Note: the PDK is modified. The flow below ran on IHP SG13G2 with a modified .lib file, in which the cells' delays, pin capacitances and power were randomly rescaled. The results are therefore not those of the original IHP SG13G2. The other PDK files (.lef, .gds, wire RC) are unchanged.

$ cat config.mk
export PLATFORM = ihp-sg13g2
export DESIGN_NAME = rld_scheduler
export DESIGN_NICKNAME = d
export VERILOG_FILES = /design/src/rtl/rld_pkg.sv /design/src/rtl/rld_scheduler_rr_arb2.sv /design/src/rtl/rld_scheduler.sv
export SDC_FILE = /design/constraint.sdc
export NUM_CORES = 1
export LEC_CHECK = 0
export BUFFER_PORTS_ARGS = -buffer_cell sg13g2_buf_2
export CAP_MARGIN = 30
export CORE_UTILIZATION = 52
export CTS_BUF_LIST = sg13g2_buf_4
export CTS_CLUSTER_SIZE = 7
export DETAILED_ROUTE_END_ITERATION = 10
export LIB_FILES = /design/modified/sg13g2_stdcell_typ_1p20V_25C.lib
export PLACE_DENSITY = 0.92
export SYNTH_ARGS = -nofsm -noshare
export SYNTH_HDL_FRONTEND = slang
export SYNTH_HIERARCHICAL = 1
export SYNTH_SLANG_ARGS = --single-unit
$ cat constraint.sdc
create_clock -name CLK -period 2.5 [get_ports CLK]
set_input_delay 0.125 -clock CLK [delete_from_list [all_inputs] [get_ports CLK]]
set_output_delay 0.125 -clock CLK [all_outputs]
set_load 0.05 [all_outputs]
$ cat src/rtl/rld_pkg.sv
// -----------------------------------------------------------------------------
// rld_pkg
// Shared types and widths for the run-length decoder scheduler and its
// arbiter. Imported by rld_scheduler and rr_arb2.
//   SYM_W             : token symbol width
//   CNT_W             : token repeat-count width
//   WD_W              : watchdog counter width
//   rld_sched_state_t : scheduler FSM states
//   rld_token_t       : {sym, cnt} token
// -----------------------------------------------------------------------------
package rld_pkg;

    localparam int SYM_W = 8;
    localparam int CNT_W = 4;
    localparam int WD_W  = 8;

    typedef enum logic [1:0] {
        IDLE  = 2'd0,
        ISSUE = 2'd1,
        WAIT  = 2'd2,
        DONE  = 2'd3
    } rld_sched_state_t;

    typedef struct packed {
        logic [SYM_W-1:0] sym;
        logic [CNT_W-1:0] cnt;
    } rld_token_t;

endpackage

$ cat src/rtl/rld_scheduler_rr_arb2.sv
// -----------------------------------------------------------------------------
// rr_arb2
// Two-way round-robin arbiter. A lone requester always wins; when both
// request, the requester named by the pointer wins. The pointer moves to the
// other requester whenever the current grant is accepted.
// Ports:
//   i_clk    : clock, rising edge
//   i_rst_n  : asynchronous active-low reset (pointer -> 0)
//   i_valid  : request vector {req1, req0}
//   i_accept : grant taken this cycle, advance the pointer
//   o_grant  : index of the winning requester (meaningful when any i_valid)
// -----------------------------------------------------------------------------
module rr_arb2 (
    input  logic       i_clk,
    input  logic       i_rst_n,
    input  logic [1:0] i_valid,
    input  logic       i_accept,
    output logic       o_grant
);

    logic r_ptr;

    always_comb begin
        o_grant = 1'b0;
        case (i_valid)
            2'b10:   o_grant = 1'b1;
            2'b11:   o_grant = r_ptr;
            default: o_grant = 1'b0;
        endcase
    end

    always_ff @(posedge i_clk or negedge i_rst_n) begin
        if (!i_rst_n) begin
            r_ptr <= 1'b0;
        end else if (i_accept) begin
            // Favour the requester that did not just win.
            r_ptr <= ~o_grant;
        end
    end

endmodule

$ cat src/rtl/rld_scheduler.sv
// -----------------------------------------------------------------------------
// rld_scheduler
// Shares one run-length decoder between two token requesters. A token is
// accepted in IDLE, launched with a one-cycle start pulse, and completed when
// the decoder signals ready (or the watchdog expires). Completion is reported
// with a one-cycle done pulse carrying the requester id. Zero-count tokens
// bypass the decoder entirely.
// Optional feature macro: RLD_SCHED_STAT_EN adds per-requester completion
// counters (stat0/stat1, wrapping) and a watchdog event counter (stat_to,
// saturating).
// Parameters:
//   TIMEOUT     : WAIT cycles before the watchdog fires (2..255)
// Ports:
//   CLK, RST    : clock (rising edge), asynchronous active-low reset
//   reqN_valid  : requester N has a token; reqN_din / reqN_cin carry it
//   reqN_ready  : token from requester N accepted this cycle
//   dec_din/cin : token held towards the decoder from accept until done
//   dec_start   : one-cycle decoder start pulse
//   dec_ready   : decoder done pulse (honoured in WAIT only)
//   done        : one-cycle token-complete pulse, done_id names the requester
//   err_timeout : sticky watchdog flag
//   busy        : scheduler not in IDLE
//   stat0/stat1/stat_to : statistics (RLD_SCHED_STAT_EN only)
// -----------------------------------------------------------------------------
module rld_scheduler
    import rld_pkg::*;
#(
    parameter int TIMEOUT = 64
) (
    input  logic             CLK,
    input  logic             RST,
    input  logic             req0_valid,
    input  logic [SYM_W-1:0] req0_din,
    input  logic [CNT_W-1:0] req0_cin,
    output logic             req0_ready,
    input  logic             req1_valid,
    input  logic [SYM_W-1:0] req1_din,
    input  logic [CNT_W-1:0] req1_cin,
    output logic             req1_ready,
    output logic [SYM_W-1:0] dec_din,
    output logic [CNT_W-1:0] dec_cin,
    output logic             dec_start,
    input  logic             dec_ready,
    output logic             done,
    output logic             done_id,
    output logic             err_timeout,
    output logic             busy
`ifdef RLD_SCHED_STAT_EN
    ,
    output logic [15:0]      stat0,
    output logic [15:0]      stat1,
    output logic [7:0]       stat_to
`endif
);

    rld_sched_state_t r_state;
    rld_sched_state_t w_state_nxt;

    rld_token_t       r_tok;
    rld_token_t       w_tok;
    logic             r_done_id;
    logic             r_err;
    logic [WD_W-1:0]  r_wdog;
    logic [WD_W-1:0]  w_wdog_inc;
    logic             w_grant;
    logic             w_accept;
    logic             w_timeout;
    logic             w_idle;

    rr_arb2 u_arb (
        .i_clk    (CLK),
        .i_rst_n  (RST),
        .i_valid  ({req1_valid, req0_valid}),
        .i_accept (w_accept),
        .o_grant  (w_grant)
    );

    assign w_idle     = (r_state == IDLE);
    assign req0_ready = w_idle && req0_valid && !w_grant;
    assign req1_ready = w_idle && req1_valid &&  w_grant;
    assign w_accept   = req0_ready || req1_ready;

    always_comb begin
        w_tok = '{sym: req0_din, cnt: req0_cin};
        if (w_grant) begin
            w_tok = '{sym: req1_din, cnt: req1_cin};
        end
    end

    // Saturating increment; the watchdog only advances in WAIT without ready.
    assign w_wdog_inc = (r_wdog == '1) ? r_wdog : r_wdog + 1'b1;
    assign w_timeout  = (r_state == WAIT) && !dec_ready &&
                        (w_wdog_inc == WD_W'(TIMEOUT));

    always_comb begin
        w_state_nxt = r_state;
        dec_start   = 1'b0;
        done        = 1'b0;
        busy        = 1'b1;
        case (r_state)
            IDLE: begin
                busy = 1'b0;
                if (w_accept) begin
                    // Zero-count tokens never touch the decoder.
                    w_state_nxt = (w_tok.cnt == '0) ? DONE : ISSUE;
                end
            end
            ISSUE: begin
                dec_start   = 1'b1;
                w_state_nxt = WAIT;
            end
            WAIT: begin
                // A ready on the last allowed cycle beats the watchdog.
                if (dec_ready || w_timeout) begin
                    w_state_nxt = DONE;
                end
            end
            DONE: begin
                done        = 1'b1;
                w_state_nxt = IDLE;
            end
            default: begin
                w_state_nxt = IDLE;
            end
        endcase
    end

    always_ff @(posedge CLK or negedge RST) begin
        if (!RST) begin
            r_state   <= IDLE;
            r_tok     <= '0;
            r_done_id <= 1'b0;
            r_err     <= 1'b0;
            r_wdog    <= '0;
        end else begin
            r_state <= w_state_nxt;
            if (w_accept) begin
                r_tok     <= w_tok;
                r_done_id <= w_grant;
            end
            if (r_state == ISSUE) begin
                r_wdog <= '0;
            end else if ((r_state == WAIT) && !dec_ready) begin
                r_wdog <= w_wdog_inc;
            end
            if (w_timeout) begin
                r_err <= 1'b1;
            end
        end
    end

    assign dec_din     = r_tok.sym;
    assign dec_cin     = r_tok.cnt;
    assign done_id     = r_done_id;
    assign err_timeout = r_err;

`ifdef RLD_SCHED_STAT_EN
    logic [15:0] r_stat0;
    logic [15:0] r_stat1;
    logic [7:0]  r_stat_to;

    always_ff @(posedge CLK or negedge RST) begin
        if (!RST) begin
            r_stat0   <= '0;
            r_stat1   <= '0;
            r_stat_to <= '0;
        end else begin
            if (r_state == DONE) begin
                if (r_done_id) begin
                    r_stat1 <= r_stat1 + 16'd1;
                end else begin
                    r_stat0 <= r_stat0 + 16'd1;
                end
            end
            if (w_timeout && (r_stat_to != 8'hFF)) begin
                r_stat_to <= r_stat_to + 8'd1;
            end
        end
    end

    assign stat0   = r_stat0;
    assign stat1   = r_stat1;
    assign stat_to = r_stat_to;
`endif

endmodule
$ cat ihp-sg13g2_excerpts/config.mk
# Excerpt of ihp-sg13g2/config.mk
# A value set with ?= is a default, which the design's own settings replace.
export DONT_USE_CELLS += \
sg13g2_lgcp_1 \
sg13g2_sighold \
sg13g2_slgcp_1 \
sg13g2_dfrbp_2
export IO_PLACER_V ?= Metal2
export IO_PLACER_H ?= Metal3
export CORE_MARGIN ?= 17.5
export PLACE_DENSITY ?= 0.65
export MIN_ROUTING_LAYER    ?= Metal2
export MAX_ROUTING_LAYER    ?= Metal5
$ cat ihp-sg13g2_excerpts/tech.lef
# Excerpt of ihp-sg13g2/lef/sg13g2_tech.lef
LAYER Metal1
  TYPE ROUTING ;
  DIRECTION HORIZONTAL ;
  PITCH 0.42 ;
  WIDTH 0.16 ;
END Metal1
LAYER Metal2
  TYPE ROUTING ;
  DIRECTION VERTICAL ;
  PITCH 0.48 ;
  WIDTH 0.20 ;
END Metal2
LAYER Metal3
  TYPE ROUTING ;
  DIRECTION HORIZONTAL ;
  PITCH 0.42 ;
  WIDTH 0.20 ;
END Metal3
LAYER Metal4
  TYPE ROUTING ;
  DIRECTION VERTICAL ;
  PITCH 0.48 ;
  WIDTH 0.20 ;
END Metal4
LAYER Metal5
  TYPE ROUTING ;
  DIRECTION HORIZONTAL ;
  PITCH 0.42 ;
  WIDTH 0.20 ;
END Metal5
# Excerpt of ihp-sg13g2/lef/sg13g2_stdcell.lef
SITE CoreSite
  CLASS CORE ;
  SIZE 0.48 BY 3.78 ;
END CoreSite
$ cat ihp-sg13g2_excerpts/setRC.tcl
# Excerpt of ihp-sg13g2/setRC.tcl
# kohm/um and pF/um, for estimates until the routed wires are extracted.
set_layer_rc -layer Metal2 -resistance 2.53519E-03 -capacitance 1.69121E-04
set_layer_rc -layer Metal3 -resistance 1.54329E-03 -capacitance 1.82832E-04
set_layer_rc -layer Metal4 -resistance 6.31424E-04 -capacitance 1.66454E-04
set_layer_rc -layer Metal5 -resistance 6.84051E-04 -capacitance 8.57431E-05
set_wire_rc -signal -resistance 2.07259E-03 -capacitance 1.73072E-04
set_wire_rc -clock -resistance 2.48603E-03 -capacitance 1.44812E-04
$ cat ihp-sg13g2_excerpts/modified/cells.lib
/* modified .lib (not the original values) */
/* Excerpt of the modified library that the flow read. Cells: for some kinds of gate, the type with
   the most total area after synthesis of the first run. Some cells of the worst setup path after
   layout of the first run are included. Delay tables are given for some arcs of that path, cut to
   the rows and columns near its slews and loads. Further tables are examples, with their first few
   index points only. Everything else is left out. */
/* /design/modified/sg13g2_stdcell_typ_1p20V_25C.lib (modified) */
library (sg13g2_stdcell_typ_1p20V_25C) {
  delay_model : table_lookup;
  capacitive_load_unit (1,pf);
  leakage_power_unit : "1pW";
  time_unit : "1ns";
  voltage_unit : "1V";
  input_threshold_pct_fall : 50;
  input_threshold_pct_rise : 50;
  nom_voltage : 1.2;
  output_threshold_pct_fall : 50;
  output_threshold_pct_rise : 50;
  slew_lower_threshold_pct_fall : 20;
  slew_lower_threshold_pct_rise : 20;
  slew_upper_threshold_pct_fall : 80;
  slew_upper_threshold_pct_rise : 80;
  power_lut_template (POWER_7x7ds1) {
    variable_1 : input_transition_time;
    variable_2 : total_output_net_capacitance;
  }
  lu_table_template (TIMING_DELAY_7x7ds1) {
    variable_1 : input_net_transition;
    variable_2 : total_output_net_capacitance;
  }
  power_lut_template (passive_POWER_7x1ds1) {
    variable_1 : input_transition_time;
  }
  cell (sg13g2_a21oi_1) {
    area : 9.072;
    cell_leakage_power : 113.332;
    pin (Y) {
      direction : "output";
      function : "!((A1*A2)+B1)";
      timing () {
        related_pin : "A1";
        timing_sense : negative_unate;
        timing_type : combinational;
        cell_rise (TIMING_DELAY_7x7ds1) {
          index_1 ("0.0186, 0.0966");
          index_2 ("0.001, 0.0234, 0.039");
          values ( \
            "0.0572304, 0.218018, 0.327858", \
            "0.0886303, 0.257618, 0.367975" \
          );
        }
      }
      internal_power () {
        related_pin : "B1";
        rise_power (POWER_7x7ds1) {
          index_1 ("0.0186, 0.0966");
          index_2 ("0.001, 0.0234, 0.039");
          values ( \
            "0.00293236, 0.00351742, 0.00346345", \
            "0.00285463, 0.00319201, 0.00325482" \
          );
        }
      }
    }
    pin (A1) {
      direction : "input";
      capacitance : 0.0046113;
    }
    pin (A2) {
      direction : "input";
      capacitance : 0.00466572;
    }
    pin (B1) {
      direction : "input";
      capacitance : 0.00440378;
    }
  }
  cell (sg13g2_and2_1) {
    area : 9.072;
    cell_leakage_power : 145.867;
    pin (X) {
      direction : "output";
      function : "(A*B)";
      timing () {
        related_pin : "A";
        timing_sense : positive_unate;
        timing_type : combinational;
        cell_rise (TIMING_DELAY_7x7ds1) {
          index_1 ("0.0186, 0.0966, 0.174");
          index_2 ("0.001, 0.0234, 0.039");
          values ( \
            "0.0828719, 0.168853, 0.223481", \
            "0.123109, 0.210306, 0.26484", \
            "0.149514, 0.237744, 0.29256" \
          );
        }
      }
    }
    pin (A) {
      direction : "input";
      capacitance : 0.00335618;
    }
    pin (B) {
      direction : "input";
      capacitance : 0.00334768;
    }
  }
  cell (sg13g2_buf_1) {
    area : 7.2576;
    pin (X) {
      direction : "output";
      function : "A";
      timing () {
        related_pin : "A";
        timing_sense : positive_unate;
        timing_type : combinational;
        cell_rise (TIMING_DELAY_7x7ds1) {
          index_1 ("0.0966, 0.174");
          index_2 ("0.039, 0.0648");
          values ( \
            "0.316315, 0.434092", \
            "0.351523, 0.469498" \
          );
        }
      }
    }
    pin (A) {
      direction : "input";
      capacitance : 0.00341772;
    }
  }
  cell (sg13g2_buf_2) {
    area : 9.072;
    pin (X) {
      direction : "output";
      function : "A";
      timing () {
        related_pin : "A";
        timing_sense : positive_unate;
        timing_type : combinational;
        cell_rise (TIMING_DELAY_7x7ds1) {
          index_1 ("0.0966, 0.174, 0.3294, 0.6408");
          index_2 ("0.0468, 0.078");
          values ( \
            "0.270146, 0.341842", \
            "0.312304, 0.384109", \
            "0.376736, 0.447372", \
            "0.471908, 0.541804" \
          );
        }
      }
    }
    pin (A) {
      direction : "input";
      capacitance : 0.00395508;
    }
  }
  cell (sg13g2_buf_4) {
    area : 14.5152;
    cell_leakage_power : 195.665;
    pin (X) {
      direction : "output";
      function : "A";
    }
    pin (A) {
      direction : "input";
      capacitance : 0.00559025;
    }
  }
  cell (sg13g2_dfrbpq_1) {
    area : 48.9888;
    cell_leakage_power : 418.623;
    pin (Q) {
      direction : "output";
      function : "IQ";
      timing () {
        related_pin : "CLK";
        timing_sense : non_unate;
        timing_type : rising_edge;
        cell_rise (TIMING_DELAY_7x7ds1) {
          index_1 ("0.0186, 0.0966, 0.174");
          index_2 ("0.001, 0.0234, 0.039");
          values ( \
            "0.203206, 0.288023, 0.344334", \
            "0.252048, 0.337613, 0.394074", \
            "0.285418, 0.370825, 0.427272" \
          );
        }
      }
    }
    pin (CLK) {
      direction : "input";
      capacitance : 0.00318513;
      internal_power () {
        rise_power (passive_POWER_7x1ds1) {
          index_1 ("0.0186, 0.0966, 0.174");
          values ( \
            "0.0141399, 0.0136454, 0.0136792" \
          );
        }
      }
    }
    pin (D) {
      direction : "input";
      capacitance : 0.00163256;
    }
    pin (RESET_B) {
      direction : "input";
      capacitance : 0.00584966;
    }
    ff (IQ,IQN) {
      clear : "RESET_B'";
      clocked_on : "CLK";
      next_state : "D";
    }
  }
  cell (sg13g2_inv_1) {
    area : 5.4432;
    cell_leakage_power : 40.322;
    pin (Y) {
      direction : "output";
      function : "!(A)";
      timing () {
        related_pin : "A";
        timing_sense : negative_unate;
        timing_type : combinational;
        cell_rise (TIMING_DELAY_7x7ds1) {
          index_1 ("0.174, 0.3294");
          index_2 ("0.001, 0.0234, 0.039");
          values ( \
            "0.0835862, 0.272141, 0.356991", \
            "0.10385, 0.360117, 0.46714" \
          );
        }
      }
    }
    pin (A) {
      direction : "input";
      capacitance : 0.0040431;
    }
  }
  cell (sg13g2_mux2_1) {
    area : 18.144;
    cell_leakage_power : 234.022;
    pin (X) {
      direction : "output";
      function : "(!S*A0)+(S*A1)";
      timing () {
        related_pin : "A0";
        timing_sense : positive_unate;
        timing_type : combinational;
        cell_rise (TIMING_DELAY_7x7ds1) {
          index_1 ("0.0186, 0.0966, 0.174");
          index_2 ("0.001, 0.0234, 0.039");
          values ( \
            "0.0754296, 0.142855, 0.185236", \
            "0.109336, 0.177079, 0.219553", \
            "0.13241, 0.201005, 0.243615" \
          );
        }
      }
    }
    pin (A0) {
      direction : "input";
      capacitance : 0.00330885;
    }
    pin (A1) {
      direction : "input";
      capacitance : 0.00343269;
    }
    pin (S) {
      direction : "input";
      capacitance : 0.00600987;
    }
  }
  cell (sg13g2_nand2_1) {
    area : 7.2576;
    cell_leakage_power : 49.5598;
    pin (Y) {
      direction : "output";
      function : "!(A*B)";
      timing () {
        related_pin : "A";
        timing_sense : negative_unate;
        timing_type : combinational;
        cell_fall (TIMING_DELAY_7x7ds1) {
          index_1 ("0.0966, 0.174, 0.3294");
          index_2 ("0.001, 0.0234, 0.039");
          values ( \
            "0.0719864, 0.225215, 0.313041", \
            "0.0894509, 0.273629, 0.367458", \
            "0.113334, 0.349731, 0.459805" \
          );
        }
      }
      internal_power () {
        related_pin : "B";
        rise_power (POWER_7x7ds1) {
          index_1 ("0.0186, 0.0966");
          index_2 ("0.001, 0.0234, 0.039");
          values ( \
            "0.00257032, 0.00276473, 0.00273221", \
            "0.00236931, 0.00258536, 0.0025922" \
          );
        }
      }
    }
    pin (A) {
      direction : "input";
      capacitance : 0.00334768;
    }
    pin (B) {
      direction : "input";
      capacitance : 0.00345462;
    }
  }
  cell (sg13g2_nor2b_1) {
    area : 9.072;
    cell_leakage_power : 82.0625;
    pin (Y) {
      direction : "output";
      function : "!(A+!B_N)";
      timing () {
        related_pin : "A";
        timing_sense : negative_unate;
        timing_type : combinational;
        cell_rise (TIMING_DELAY_7x7ds1) {
          index_1 ("0.0186, 0.0966");
          index_2 ("0.001, 0.0234, 0.039");
          values ( \
            "0.0543959, 0.258856, 0.397714", \
            "0.0897113, 0.313174, 0.45221" \
          );
        }
      }
    }
    pin (A) {
      direction : "input";
      capacitance : 0.00304042;
    }
    pin (B_N) {
      direction : "input";
      capacitance : 0.00235657;
    }
  }
  cell (sg13g2_o21ai_1) {
    area : 9.072;
    cell_leakage_power : 110.177;
    pin (Y) {
      direction : "output";
      function : "!((A1+A2)*B1)";
      timing () {
        related_pin : "A1";
        timing_sense : negative_unate;
        timing_type : combinational;
        cell_rise (TIMING_DELAY_7x7ds1) {
          index_1 ("0.0186, 0.0966, 0.174");
          index_2 ("0.001, 0.0234");
          values ( \
            "0.114299, 0.382402", \
            "0.163046, 0.437815", \
            "0.194742, 0.485238" \
          );
        }
      }
    }
    pin (A1) {
      direction : "input";
      capacitance : 0.00445045;
    }
    pin (A2) {
      direction : "input";
      capacitance : 0.00440959;
    }
    pin (B1) {
      direction : "input";
      capacitance : 0.00423671;
    }
  }
  cell (sg13g2_or2_1) {
    area : 9.072;
    cell_leakage_power : 91.916;
    pin (X) {
      direction : "output";
      function : "(A+B)";
      timing () {
        related_pin : "A";
        timing_sense : positive_unate;
        timing_type : combinational;
        cell_rise (TIMING_DELAY_7x7ds1) {
          index_1 ("0.0186, 0.0966, 0.174");
          index_2 ("0.001, 0.0234, 0.039");
          values ( \
            "0.0614397, 0.133352, 0.180694", \
            "0.101948, 0.174431, 0.22183", \
            "0.128072, 0.201502, 0.248857" \
          );
        }
      }
    }
    pin (A) {
      direction : "input";
      capacitance : 0.00301187;
    }
    pin (B) {
      direction : "input";
      capacitance : 0.00280249;
    }
  }
}
# results with the modified .lib
Word level (Yosys, flattened, before mapping) --
Index checks and enable logic that the tools add are counted.
Operators by class: add/sub/neg operators 1, equality and inequality tests 9, mux-type cells 12, bitwise logic cells 1, reductions and logical operators 14
Operators with widths (number):
- 8-bit two-way mux | 3
- 12-bit two-way mux | 1
- 8-bit by 1-bit adder with 8-bit output (second input constant) | 1
- 2-bit equality test (second input constant) | 4
- 8-bit by 7-bit equality test with 1-bit output (second input constant) | 1
- 8-bit equality test (second input constant) | 1
- 2-bit case mux with 4 select lines | 1
- 1-bit logical AND | 6
- 2-bit two-way mux | 3
- 4-bit logical NOT | 1
- 2-bit by 1-bit inequality test with 1-bit output (second input constant) | 2
- 1-bit two-way mux | 3
- 2-bit by 1-bit equality test with 1-bit output (second input constant) | 1
- 1-bit logical NOT | 2
- 2-bit logical NOT | 1
- 1-bit logical OR | 2
- 1-bit case mux with 2 select lines | 1
- 2-bit AND reduction | 1
- 2-bit nonzero test | 1
- 1-bit NOT | 1
Word-level totals: flip-flop bits (word level) 25, input bits 29, output and inout port bits 19, word-level logic and storage cells 44

Longest topological paths before layout --
Gate-level depths: netlist of the first run.
depth after elaboration 7, gate-level depth with buffers 9, mapped depth without buffers 7

By module --
Netlist of the first run, hierarchy kept.
By module, submodules not included:
- rld_scheduler | instances 1, cells each 146, area each 2286.1 um2, seq. area each 1175.7 um2
- rr_arb2 | instances 1, cells each 6, area each 98.0 um2, seq. area each 49.0 um2

Worst setup path after synthesis of the first run --
Ideal clock, no wire load.
kind register -> register, start point reg u_arb.r_ptr, end point reg u_arb.r_ptr, library setup time 0.166 ns, data arrival time 1.590 ns, required time 2.334 ns, slack 0.744 ns, stages on the path, launching flop included 10, path buffers 2, period minus slack after synthesis 1.756 ns, path through dfrbpq_1 -> nand2b_2 -> and2_1 -> nand2b_1 -> a21o_1 -> buf_4 -> buf_4 -> inv_1 -> and2_1 -> a21oi_1
Between the ends: word-level cells in the longest chain between the ends 4, elaborated cells between the ends (all ways) 6, classes of those cells mux: 1; bitwise: 1; reduce/logical: 4
RTL lines:
- start, declared | RTL line rld_scheduler_rr_arb2.sv:21 | logic r_ptr;
- start signal, assigned | RTL line rld_scheduler_rr_arb2.sv:37 | r_ptr <= ~o_grant;
- 1-bit case mux with 2 select lines * | RTL line rld_scheduler_rr_arb2.sv:25 | case (i_valid)
- via w_grant | RTL line rld_scheduler.sv:65 | logic w_grant;
- 1-bit logical NOT | RTL line rld_scheduler.sv:79 | assign req0_ready = w_idle && req0_valid && !w_grant;
- 1-bit logical AND | RTL line rld_scheduler.sv:79
- 1-bit logical OR * | RTL line rld_scheduler.sv:81 | assign w_accept = req0_ready || req1_ready;
- via w_accept | RTL line rld_scheduler.sv:66 | logic w_accept;
The timed path passes the listed nets; every way through them passes the cells marked *. A chain may end at the register's enable or synchronous reset.

Worst setup path in the final report of the first run --
start point reg r_state[0], end point out dec_start
Between the ends: word-level cells in the longest chain between the ends 2
RTL lines:
- start, declared | RTL line rld_scheduler.sv:56 | rld_sched_state_t r_state;
- start signal, assigned | RTL line rld_scheduler.sv:136 | r_state <= w_state_nxt;
- 2-bit by 1-bit equality test with 1-bit output | RTL line rld_scheduler.sv:100 | case (r_state)
- 1-bit two-way mux | RTL line rld_scheduler.sv:100
- end, declared | RTL line rld_scheduler.sv:42 | output logic dec_start,
No other way between the ends.

The excerpt's cells in the synthesized netlist of the first run --
Cells by type:
- dfrbpq_1 | number 25, area 1224.7 um2
- a21oi_1 | number 21, area 190.5 um2
- nand2_1 | number 20, area 145.2 um2
- nor2b_1 | number 14, area 127.0 um2
- o21ai_1 | number 14, area 127.0 um2
- buf_4 | number 3, area 43.5 um2
- inv_1 | number 7, area 38.1 um2
- and2_1 | number 4, area 36.3 um2
- buf_1 | number 3, area 21.8 um2
- mux2_1 | number 1, area 18.1 um2
- or2_1 | number 2, area 18.1 um2
- types not in the excerpt (16) | number 38, area 393.7 um2
- all cells | number 152, area 2384.1 um2

Worst setup path after layout of the first run, arc by arc --
Loads are pin plus wire capacitance. Wire resistance can move a delay away from a plain table lookup.
Launch: kind register -> output, clock arrival at the launching flip-flop 0.3645 ns
Arc by arc:
- dfrbpq_1 | arc CLK->Q, edges rise->rise, input wire delay 0.0000 ns, input slew 0.0830 ns, load 0.0316 pF, arc delay 0.3587 ns
- buf_1 | arc A->X, edges rise->rise, input wire delay 0.0002 ns, input slew 0.1739 ns, load 0.0431 pF, arc delay 0.3696 ns
- nand2_1 | arc A->Y, edges rise->fall, input wire delay 0.0009 ns, input slew 0.2966 ns, load 0.0179 pF, arc delay 0.2779 ns
- inv_1 | arc A->Y, edges fall->rise, input wire delay 0.0001 ns, input slew 0.2172 ns, load 0.0169 pF, arc delay 0.2366 ns
- buf_2 | arc A->X, edges rise->rise, input wire delay 0.0001 ns, input slew 0.1986 ns, load 0.0518 pF, arc delay 0.3337 ns
At the end point: data arrival time 1.9430 ns, required time 2.3750 ns, slack 0.4320 ns

# results with the modified .lib
==> results of run 1 <==
## through the flow
stage / util [%] / std cells / hold WS (ns)
after floorplan: - / 152 / 0.2511
after global placement: 65.42 / 204 / 0.3767
after detailed placement: 65.42 / 204 / 0.3936
after CTS: 67.48 / 212 / 0.04763
after global routing: 67.48 / 212 / 0.03645
final: 67.48 / 212 / 0.05691
## worst max-delay path by stage
stage	startpoint	to	slack [ns]	cells past startpoint
2_1_floorplan	u_arb/r_ptr	u_arb/r_ptr	0.74	9
3_3_place_gp	u_arb/r_ptr	dec_din[6]	0.67	7
3_5_place_dp	u_arb/r_ptr	dec_cin[2]	0.54	7
4_1_cts	r_state[0]	dec_start	0.43	4
5_1_grt	r_state[0]	dec_start	0.28	4
6_report	r_state[0]	dec_start	0.43	4
## kinds of logic after synthesis
kind of cell	Yosys count	synth area share (%)
DFF	25	51.37
muxes	1	0.7610
AOI/OAI and AO/OA	42	17.27
buffers and inverters	14	4.642
and+or+nand+nor	70	25.95
## layer usage
layer   vias up  wire, um
Metal1      661         -
Metal5        -         0
Metal2      586      2928
Metal4        0       109
Metal3       30      2217
## power by group through the flow
| stage | clock [uW] | sequential, uW | combinational [uW] |
|---|---|---|---|
| after floorplan | 0 | 1140 | 295 |
| after global placement | 0 | 1020 | 596 |
| after detailed placement | 0 | 1020 | 615 |
| after CTS | 218 | 1010 | 616 |
| after global routing | 231 | 1020 | 656 |
| final | 214 | 1010 | 614 |
## critical path, delay by kind of cell (launching register included)
family / cells / cell delay [ns]
buffers and inverters: 3 / 0.94
DFF: 1 / 0.36
and+or+nand+nor: 1 / 0.28
## registers in the layout (all words and copies together) (netlist names)
| name | flops |
|---|---|
| err_timeout | 1 |
| u_arb/r_ptr | 1 |
| r_state | 2 |
| dec_cin | 4 |
| r_wdog | 8 |
| dec_din | 8 |
| done_id | 1 |
## area by class of cell
class / instances / area [um2] / area share (%)
timing repair buffer: 58 / 506.2 / 17.37
sequential: 25 / 1225 / 42.03
multi-input combinational: 113 / 1049 / 35.99
clock buffer: 5 / 72.58 / 2.491
clock inverter: 3 / 16.33 / 0.5604
inverter: 8 / 45.36 / 1.557
## cell usage in the layout (no fill, tap or decap), types with 3 or more instances in the layout
cell type,instances
inv_1,10
buf_1,11
a221oi_1,4
nor3_1,3
nand2b_1,3
and2_1,4
buf_2,47
a21oi_1,21
buf_4,5
dfrbpq_1,25
nand2_1,20
o21ai_1,14
nor4_1,3
nor2b_1,14
nor2_1,8
nand3_1,5
==> results_dict.tcl, run 1 <==
set metrics [dict create \
    final.setup.worst_slack_ns 0.4320 \
    dr.pass1.iters 4 \
    power.switching_uw 572.7 \
    cts_buffers 5 \
    p_int_uw 1263 \
    place_congestion 0.5833 \
    drv_slew 0 \
    hold_viol 0 \
    power_frac_clock_pct 11.7 \
    period_minus_slack_ns 2.068 \
    r2r-end "dec_cin[2]" \
    grt_max_degree 9 \
    avgSynthCellArea_um2 15.69 \
    synth-seq-cells 25 \
    crit_path_max_fanout 8 \
    yosysMostFrequentCell "dfrbpq_1" \
    grt_usage_pct 7.180 \
    worst_r2r_path_depth 7 \
    pre_cts_slack_ns 0.5448 \
    reg2reg_from "u_arb/r_ptr" \
    cts_root_buf "buf_4" \
    synth_top_area_cell "dfrbpq_1" \
    end_kind "primary output" \
    use_metal2_pct 19.72 \
    cts.path.max_buffers 2 \
    p_leak_uw 0.07738 \
    io_pins 48 \
    slowest_stage "buf_1" \
    gr-usage-metal4_pct 0.2784 \
    coreArea_um2 4318 \
    hold_end "u_arb/r_ptr" \
    nWellTaps 0 \
    synth_area_leaders "dfrbpq_1, a21oi_1, nand2_1, nor2b_1, o21ai_1" \
    finalNetCount 240 \
    holdCritStartpoint "req0_valid" \
    crit_chain "buf_1 > nand2_1 > inv_1 > buf_2" \
    ctsHoldBuffers 0 \
    tns_ns 0 \
    power_uw 1836 \
    die_height_um 102.7 \
    grt_pass1_wl_um 8445 \
    cp-start-kind "flop" \
    hpwl_um 4376 \
    worst_slew_pin_slew_ns 0.5255 \
    insertion_delay_ns 0.37 \
    crit_type "reg2out" \
    metal3_usage_pct 10.10 \
    yosysTopAreaCellShare_pct 51.37 \
    antenna_found_initial 0 \
    cts_resized 0 \
    power_frac_comb_pct 33.4 \
    peakVddDrop_mv 6.131 \
    ff2ff_setup_slack_ns 0.48 \
    die-area_um2 10550 \
    syn_inst 152 \
    grt-ovfl-total 0 \
    grt_pass1_vias 1296 \
    outcome "finished, final reports clean" \
    drv_cap 0 \
    grt-busiest-layer "Metal2" \
    ys_seq_area_share_pct 51.37 \
    p_seq_share_pct 54.9 \
    cts_tree "built" \
    setup-violations-final 0 \
    yosysWarnings 4 \
    rsz0062_at_grt "no" \
    synth_fp_nets 181 \
    numPortBuffers 47 \
    place_area_um2 2825 \
    final.period_utilization_pct 82.72 \
    drv_fanout 0 \
    cts.sink_count 25 \
    critical_path_required_ns 2.38 \
    slew_headroom_pct 79.04 \
    synth.top_cells.by_count "dfrbpq_1, a21oi_1, nand2_1" \
    num_vias 1277 \
    fp-row-count 17 \
    synth.distinct_cells 27 \
    synthFlopType "dfrbpq_1" \
    power_switching_share_pct 31.20 \
    netlist_area_um2 2384 \
    areaGrowthSynthToFinish_pct 22.22 \
    holdPathStages 3 \
    die_w_um 102.7 \
    viasPerCell 6.024 \
    diodes 0 \
    drt_iter0_drc 89 \
    postLayoutCellArea_um2 2914 \
    wl_um 5255 \
    ctsHtreeMaxLevel 2 \
    ant_nets 0 \
    route.detailed.wl_per_inst_um 24.79 \
    nFillCells 225 \
    drc 0 \
    powerDensity_nw_per_um2 629.9 \
    path_clk_slew_ns 0.09 \
    postCtsSetupRepairBufs 0 \
    max_stage_delay_ns 0.37 \
    start_util_pct 55.21 \
    clock.fmax_mhz 483.6 \
    finalClockSkew_ns 0.004231 \
    cp.arrival_ns 1.94 \
    min_path_type "in2reg" \
    drive_gt1_share_pct 27.83 \
]
(Power assumes the default switching activity.)
==> run 2, diff against run 1 <==
- CORE_ASPECT_RATIO: default -> 1.25
- CORE_UTILIZATION: 52 -> 47
- PLACE_DENSITY: 0.92 -> 0.88
- clock period: 2.5 -> 1.79 ns (I/O delays scaled with it)
# results with the modified .lib
==> run 2 against run 1 <==
  * Register-to-register slack worse by 0.40 ns
  * Global-route usage is 0.84 points lower
  * Wire length is 7.2% lower
  * Final cell count is 3.8% higher
  * Sequential cell count stayed put
  * Count of clock-buffer cells in the layout stayed put
  * Sequential share of layout area is 2.3 points lower
  * Sequential power is 39% higher
  * Clock skew is 0.0013 ns lower
  * Clock power is 37% higher
  * Combinational power is 62% higher
  * Critical path type is now reg2reg
  * Largest power group unchanged
==> results_dict.tcl, run 2 (synthesis results as in run 1) <==
set metrics [dict create \
    viasPerCell 5.641 \
    antenna_found_initial 0 \
    route.detailed.wl_per_inst_um 22.17 \
    drv_cap 0 \
    final_common_cell "buf_2" \
    numPortBuffers 47 \
    ctsHtreeMaxLevel 2 \
    cts_buffers 5 \
    crit_type "reg2reg" \
    insertion_delay_ns 0.37 \
    min_path_type "in2reg" \
    grt_max_degree 9 \
    drive_gt1_share_pct 33.64 \
    final.setup.worst_slack_ns 0.08448 \
    hold_viol 0 \
    finalClockSkew_ns 0.002940 \
    slew_headroom_pct 80.95 \
    worst_slew_pin_slew_ns 0.4778 \
    nWellTaps 0 \
    drv_fanout 0 \
    setup-violations-final 0 \
    place_congestion 0.5963 \
    grt_usage_pct 6.335 \
    place_area_um2 2865 \
    outcome "finished, final reports clean" \
    layout_common_cells "buf_2, dfrbpq_1, a21oi_1" \
    die_height_um 114.6 \
    wl_um 4878 \
    final.period_utilization_pct 95.28 \
    cts.sink_count 25 \
    die-area_um2 11310 \
    cp-start-kind "flop" \
    powerDensity_nw_per_um2 868.9 \
    drt_iter0_drc 116 \
    pre_cts_slack_ns -0.008883 \
    io_pins 48 \
    ant_nets 0 \
    grt_pass1_vias 1223 \
    finalNetCount 248 \
    nFillCells 258 \
    p_leak_uw 0.09218 \
    num_vias 1241 \
    ff2ff_setup_slack_ns 0.08 \
    period_minus_slack_ns 1.706 \
    drv_slew 0 \
    cts_root_buf "buf_4" \
    cp.arrival_ns 1.88 \
    dr.pass1.iters 4 \
    drc 0 \
    end_kind "flop" \
    clock.fmax_mhz 586.3 \
    coreArea_um2 4790 \
    crit_path_max_fanout 8 \
    cts_tree "built" \
    postLayoutCellArea_um2 3090 \
    critical_path_required_ns 1.97 \
    grt-ovfl-total 0 \
    start_util_pct 49.77 \
    cts.path.max_buffers 2 \
    diodes 0 \
    grt_pass1_wl_um 7596 \
    areaGrowthSynthToFinish_pct 29.60 \
    die_w_um 98.71 \
    fp-row-count 20 \
    peakVddDrop_mv 8.432 \
    hpwl_um 4039 \
    path_clk_slew_ns 0.08 \
]
run 2: metrics by stage:
stage          setup TNS, ns  hold slack, ns  utilization [%]  total power (uW)  std cells
6_report                   0         0.03949            64.51              2685        220
5_1_grt            -0.004810         0.02127            64.51              2795        220
2_1_floorplan              0          0.2156                -              2006        152
3_5_place_dp        -0.01677          0.3767            59.81              2317        208
4_1_cts                    0         0.01203            62.39              2631        217
3_3_place_gp               0          0.3694            59.81              2297        208
run 2: final timing paths:
kind | from | cells after the start | end
setup / recovery | u_arb/r_ptr | 6 | dec_din[2]
hold / removal | req0_valid | 3 | u_arb/r_ptr
setup reg to reg | u_arb/r_ptr | 6 | dec_din[2]
hold reg to reg | err_timeout | 1 | err_timeout
max in group asynchronous | RST | 3 | r_wdog[7]
min in group asynchronous | RST | 2 | dec_din[5]
run 2: worst max-delay path, stage by stage, from the launching register on:
cell	delay [ns]
dfrbpq_1	0.26
nand2b_2	0.16
and2_2	0.19
nand2b_2	0.21
a21o_2	0.31
buf_8	0.21
o21ai_1	0.17
run 2: layout make-up:
type | count | area [um2] | area share [%]
clock inverter | 3 | 16.33 | 0.5285
multi-input combinational | 113 | 1065 | 34.47
sequential | 25 | 1227 | 39.69
inverter | 8 | 47.17 | 1.527
clock buffer | 5 | 72.58 | 2.349
timing repair buffer | 66 | 662.3 | 21.43
run 2: where the power goes:
group	total, uW	switching, uW	internal (uW)
clock network	294	135	158
logic	996	576	420
registers	1400	96.3	1300
run 2: metal layers:
layer | routed length, um | part of all wire, % | track usage, % | up-vias
Metal3 | 2102 | 43 | 9.639 | 32
Metal1 | - | - | - | 677
Metal2 | 2627 | 54 | 16.40 | 532
Metal5 | 0 | 0 | 0 | -
Metal4 | 148 | 3.0 | 0.1778 | 0
run 2: repair_timing:
action | 4_1_cts | 5_1_grt
hold endpoints to repair | 0 | 2
setup buffers | 1 | 2
hold buffers | 0 | 1
pin swaps | 1 | 1
resized for setup | 5 | 14
cloned | 0 | 0
endpoints found under the setup margin | 8 | 16
==> run 3, diff against run 2 <==
- CORE_ASPECT_RATIO: 1.25 -> default
- CORE_UTILIZATION: 47 -> 55
- PLACE_DENSITY: 0.88 -> 0.95
- RECOVER_POWER: default -> 100
- clock period: 1.79 -> 2.03 ns (I/O delays scaled with it)
# results with the modified .lib
==> run 3 against run 2 <==
  * Critical path depth down 2
  * Worst hold slack worse by 0.0099 ns
  * Total power shrank 17%
  * Highest routed layer unchanged
  * Largest power group unchanged
  * Sequential power decreased by 12%
==> results_dict.tcl, run 3 (synthesis results as in run 1) <==
set metrics [dict create \
    grt_max_degree 9 \
    start_util_pct 56.83 \
    hpwl_um 4321 \
    final.setup.worst_slack_ns 0.1726 \
    drv_cap 0 \
    hold_viol 0 \
    numPortBuffers 47 \
    cts_tree "built" \
    num_vias 1308 \
    cts.path.max_buffers 2 \
    nWellTaps 0 \
    io_pins 48 \
    drc 0 \
    p_int_uw 1527 \
    viasPerCell 6.056 \
    grt_pass1_wl_um 8654 \
    slew_headroom_pct 80.57 \
    finalClockSkew_ns 0.007011 \
    power_frac_clock_pct 11.7 \
    cts_root_buf "buf_4" \
    grt_usage_pct 7.713 \
    setup-violations-final 0 \
    coreArea_um2 4195 \
    final_common_cell "buf_2" \
    fp-row-count 17 \
    power_frac_comb_pct 33.0 \
    clock.fmax_mhz 538.4 \
    die-area_um2 10170 \
    finalNetCount 244 \
    min_path_type "in2reg" \
    cp_top_family "simple AND/OR/NAND/NOR gates" \
    max_stage_delay_ns 0.44 \
    ant_nets 0 \
    place_congestion 0.5681 \
    nFillCells 193 \
    drv_fanout 0 \
    die_w_um 100.8 \
    antenna_found_initial 0 \
    slowest_stage "nor2_1" \
    cp.arrival_ns 2.03 \
    drv_slew 0 \
    cp-start-kind "flop" \
    cp_num_buf_inv 0 \
    end_kind "flop" \
    rsz0062_at_grt "no" \
    cts.sink_count 25 \
    dr.pass1.iters 6 \
    fin_util_pct 69.16 \
    tns_ns 0 \
    powerDensity_nw_per_um2 767.5 \
    drive_gt1_share_pct 18.98 \
    grt_pass1_vias 1321 \
    worst_slew_pin_slew_ns 0.4873 \
    crit_path_max_fanout 6 \
    p_leak_uw 0.07559 \
    p_seq_share_pct 55.3 \
    final.period_utilization_pct 91.50 \
    layout_common_cells "buf_2, buf_1, dfrbpq_1" \
    pre_cts_slack_ns 0.1285 \
    power.switching_uw 699.3 \
    drt_iter0_drc 105 \
    holdCritStartpoint "req0_valid" \
    wl_um 5261 \
    cts_buffers 5 \
    crit_chain "nand4_1 > nor2_1 > nand3_1 > a221oi_1" \
    diodes 0 \
    insertion_delay_ns 0.38 \
    path_clk_slew_ns 0.09 \
    crit_type "reg2reg" \
    crit_start "r_wdog[0]" \
    die_height_um 100.8 \
    route.detailed.wl_per_inst_um 24.36 \
    grt-ovfl-total 0 \
    holdWs_ns 0.02962 \
    critical_path_required_ns 2.21 \
    power_switching_share_pct 31.40 \
    areaGrowthSynthToFinish_pct 21.69 \
    ctsHtreeMaxLevel 2 \
    peakVddDrop_mv 5.457 \
    ctsHoldBuffers 0 \
    outcome "finished, final reports clean" \
    period_minus_slack_ns 1.857 \
    reg2reg_from "r_wdog[0]" \
]
-- run 3: cell count changes in the layout (fill, tap and decap cells not counted), sizes merged --
cell / change
buf: -3
dlygate4sd3: -1
-- run 3: worst register-to-register path: cells and delay by family (launching register included) --
family / cells / stage delay, ns
simple gates: 3 / 1.09
flops: 1 / 0.35
compound gates: 1 / 0.22
-- run 3: what timing repair did --
item	in CTS	in global routing
setup endpoints to repair	0	7
setup buffers	0	0
gates resized for setup	0	2
-- run 3: stage by stage --
stage / cells / cell area [um2] / total power (uW)
2_1_floorplan: 152 / 2384 / 1769
3_3_place_gp: 208 / 2854 / 2002
3_5_place_dp: 208 / 2854 / 2028
4_1_cts: 216 / 2943 / 2275
5_1_grt: 216 / 2901 / 2324
6_report: 216 / 2901 / 2227
-- run 3: per-layer routing --
| layer | global-route usage [%] | vias up | routed length [um] |
|---|---|---|---|
| Metal1 | - | 670 | - |
| Metal2 | 22.35 | 589 | 2855 |
| Metal3 | 10.17 | 49 | 2199 |
| Metal4 | 0.09510 | 0 | 206 |
| Metal5 | 0 | - | 0 |
-- run 3: cell type report --
class,instances,area [um2],area share [%]
sequential,25,1225,42.21
multi-input combinational,113,1034,35.65
timing repair buffer,62,508.0,17.51
clock buffer,5,72.58,2.502
inverter,8,45.36,1.563
clock inverter,3,16.33,0.5629
-- run 3: power by group through the flow --
| stage | Sequential [uW] | Clock [uW] | Combinational (uW) |
|---|---|---|---|
| 5_1_grt | 1240 | 287 | 792 |
| 2_1_floorplan | 1410 | 0 | 363 |
| 6_report | 1230 | 261 | 735 |
| 4_1_cts | 1230 | 264 | 777 |
| 3_3_place_gp | 1250 | 0 | 754 |
| 3_5_place_dp | 1250 | 0 | 774 |
-- run 3: final timing paths --
path                                    end  slack [ns]  cells past startpoint
worst max-delay path             r_state[0]        0.17                      4
worst min-delay path            u_arb/r_ptr        0.03                      3
worst max register to register   r_state[0]        0.17                      4
worst min register to register  err_timeout        0.40                      1
max in group asynchronous         r_wdog[4]        1.25                      2
min in group asynchronous        dec_din[6]        0.23                      1
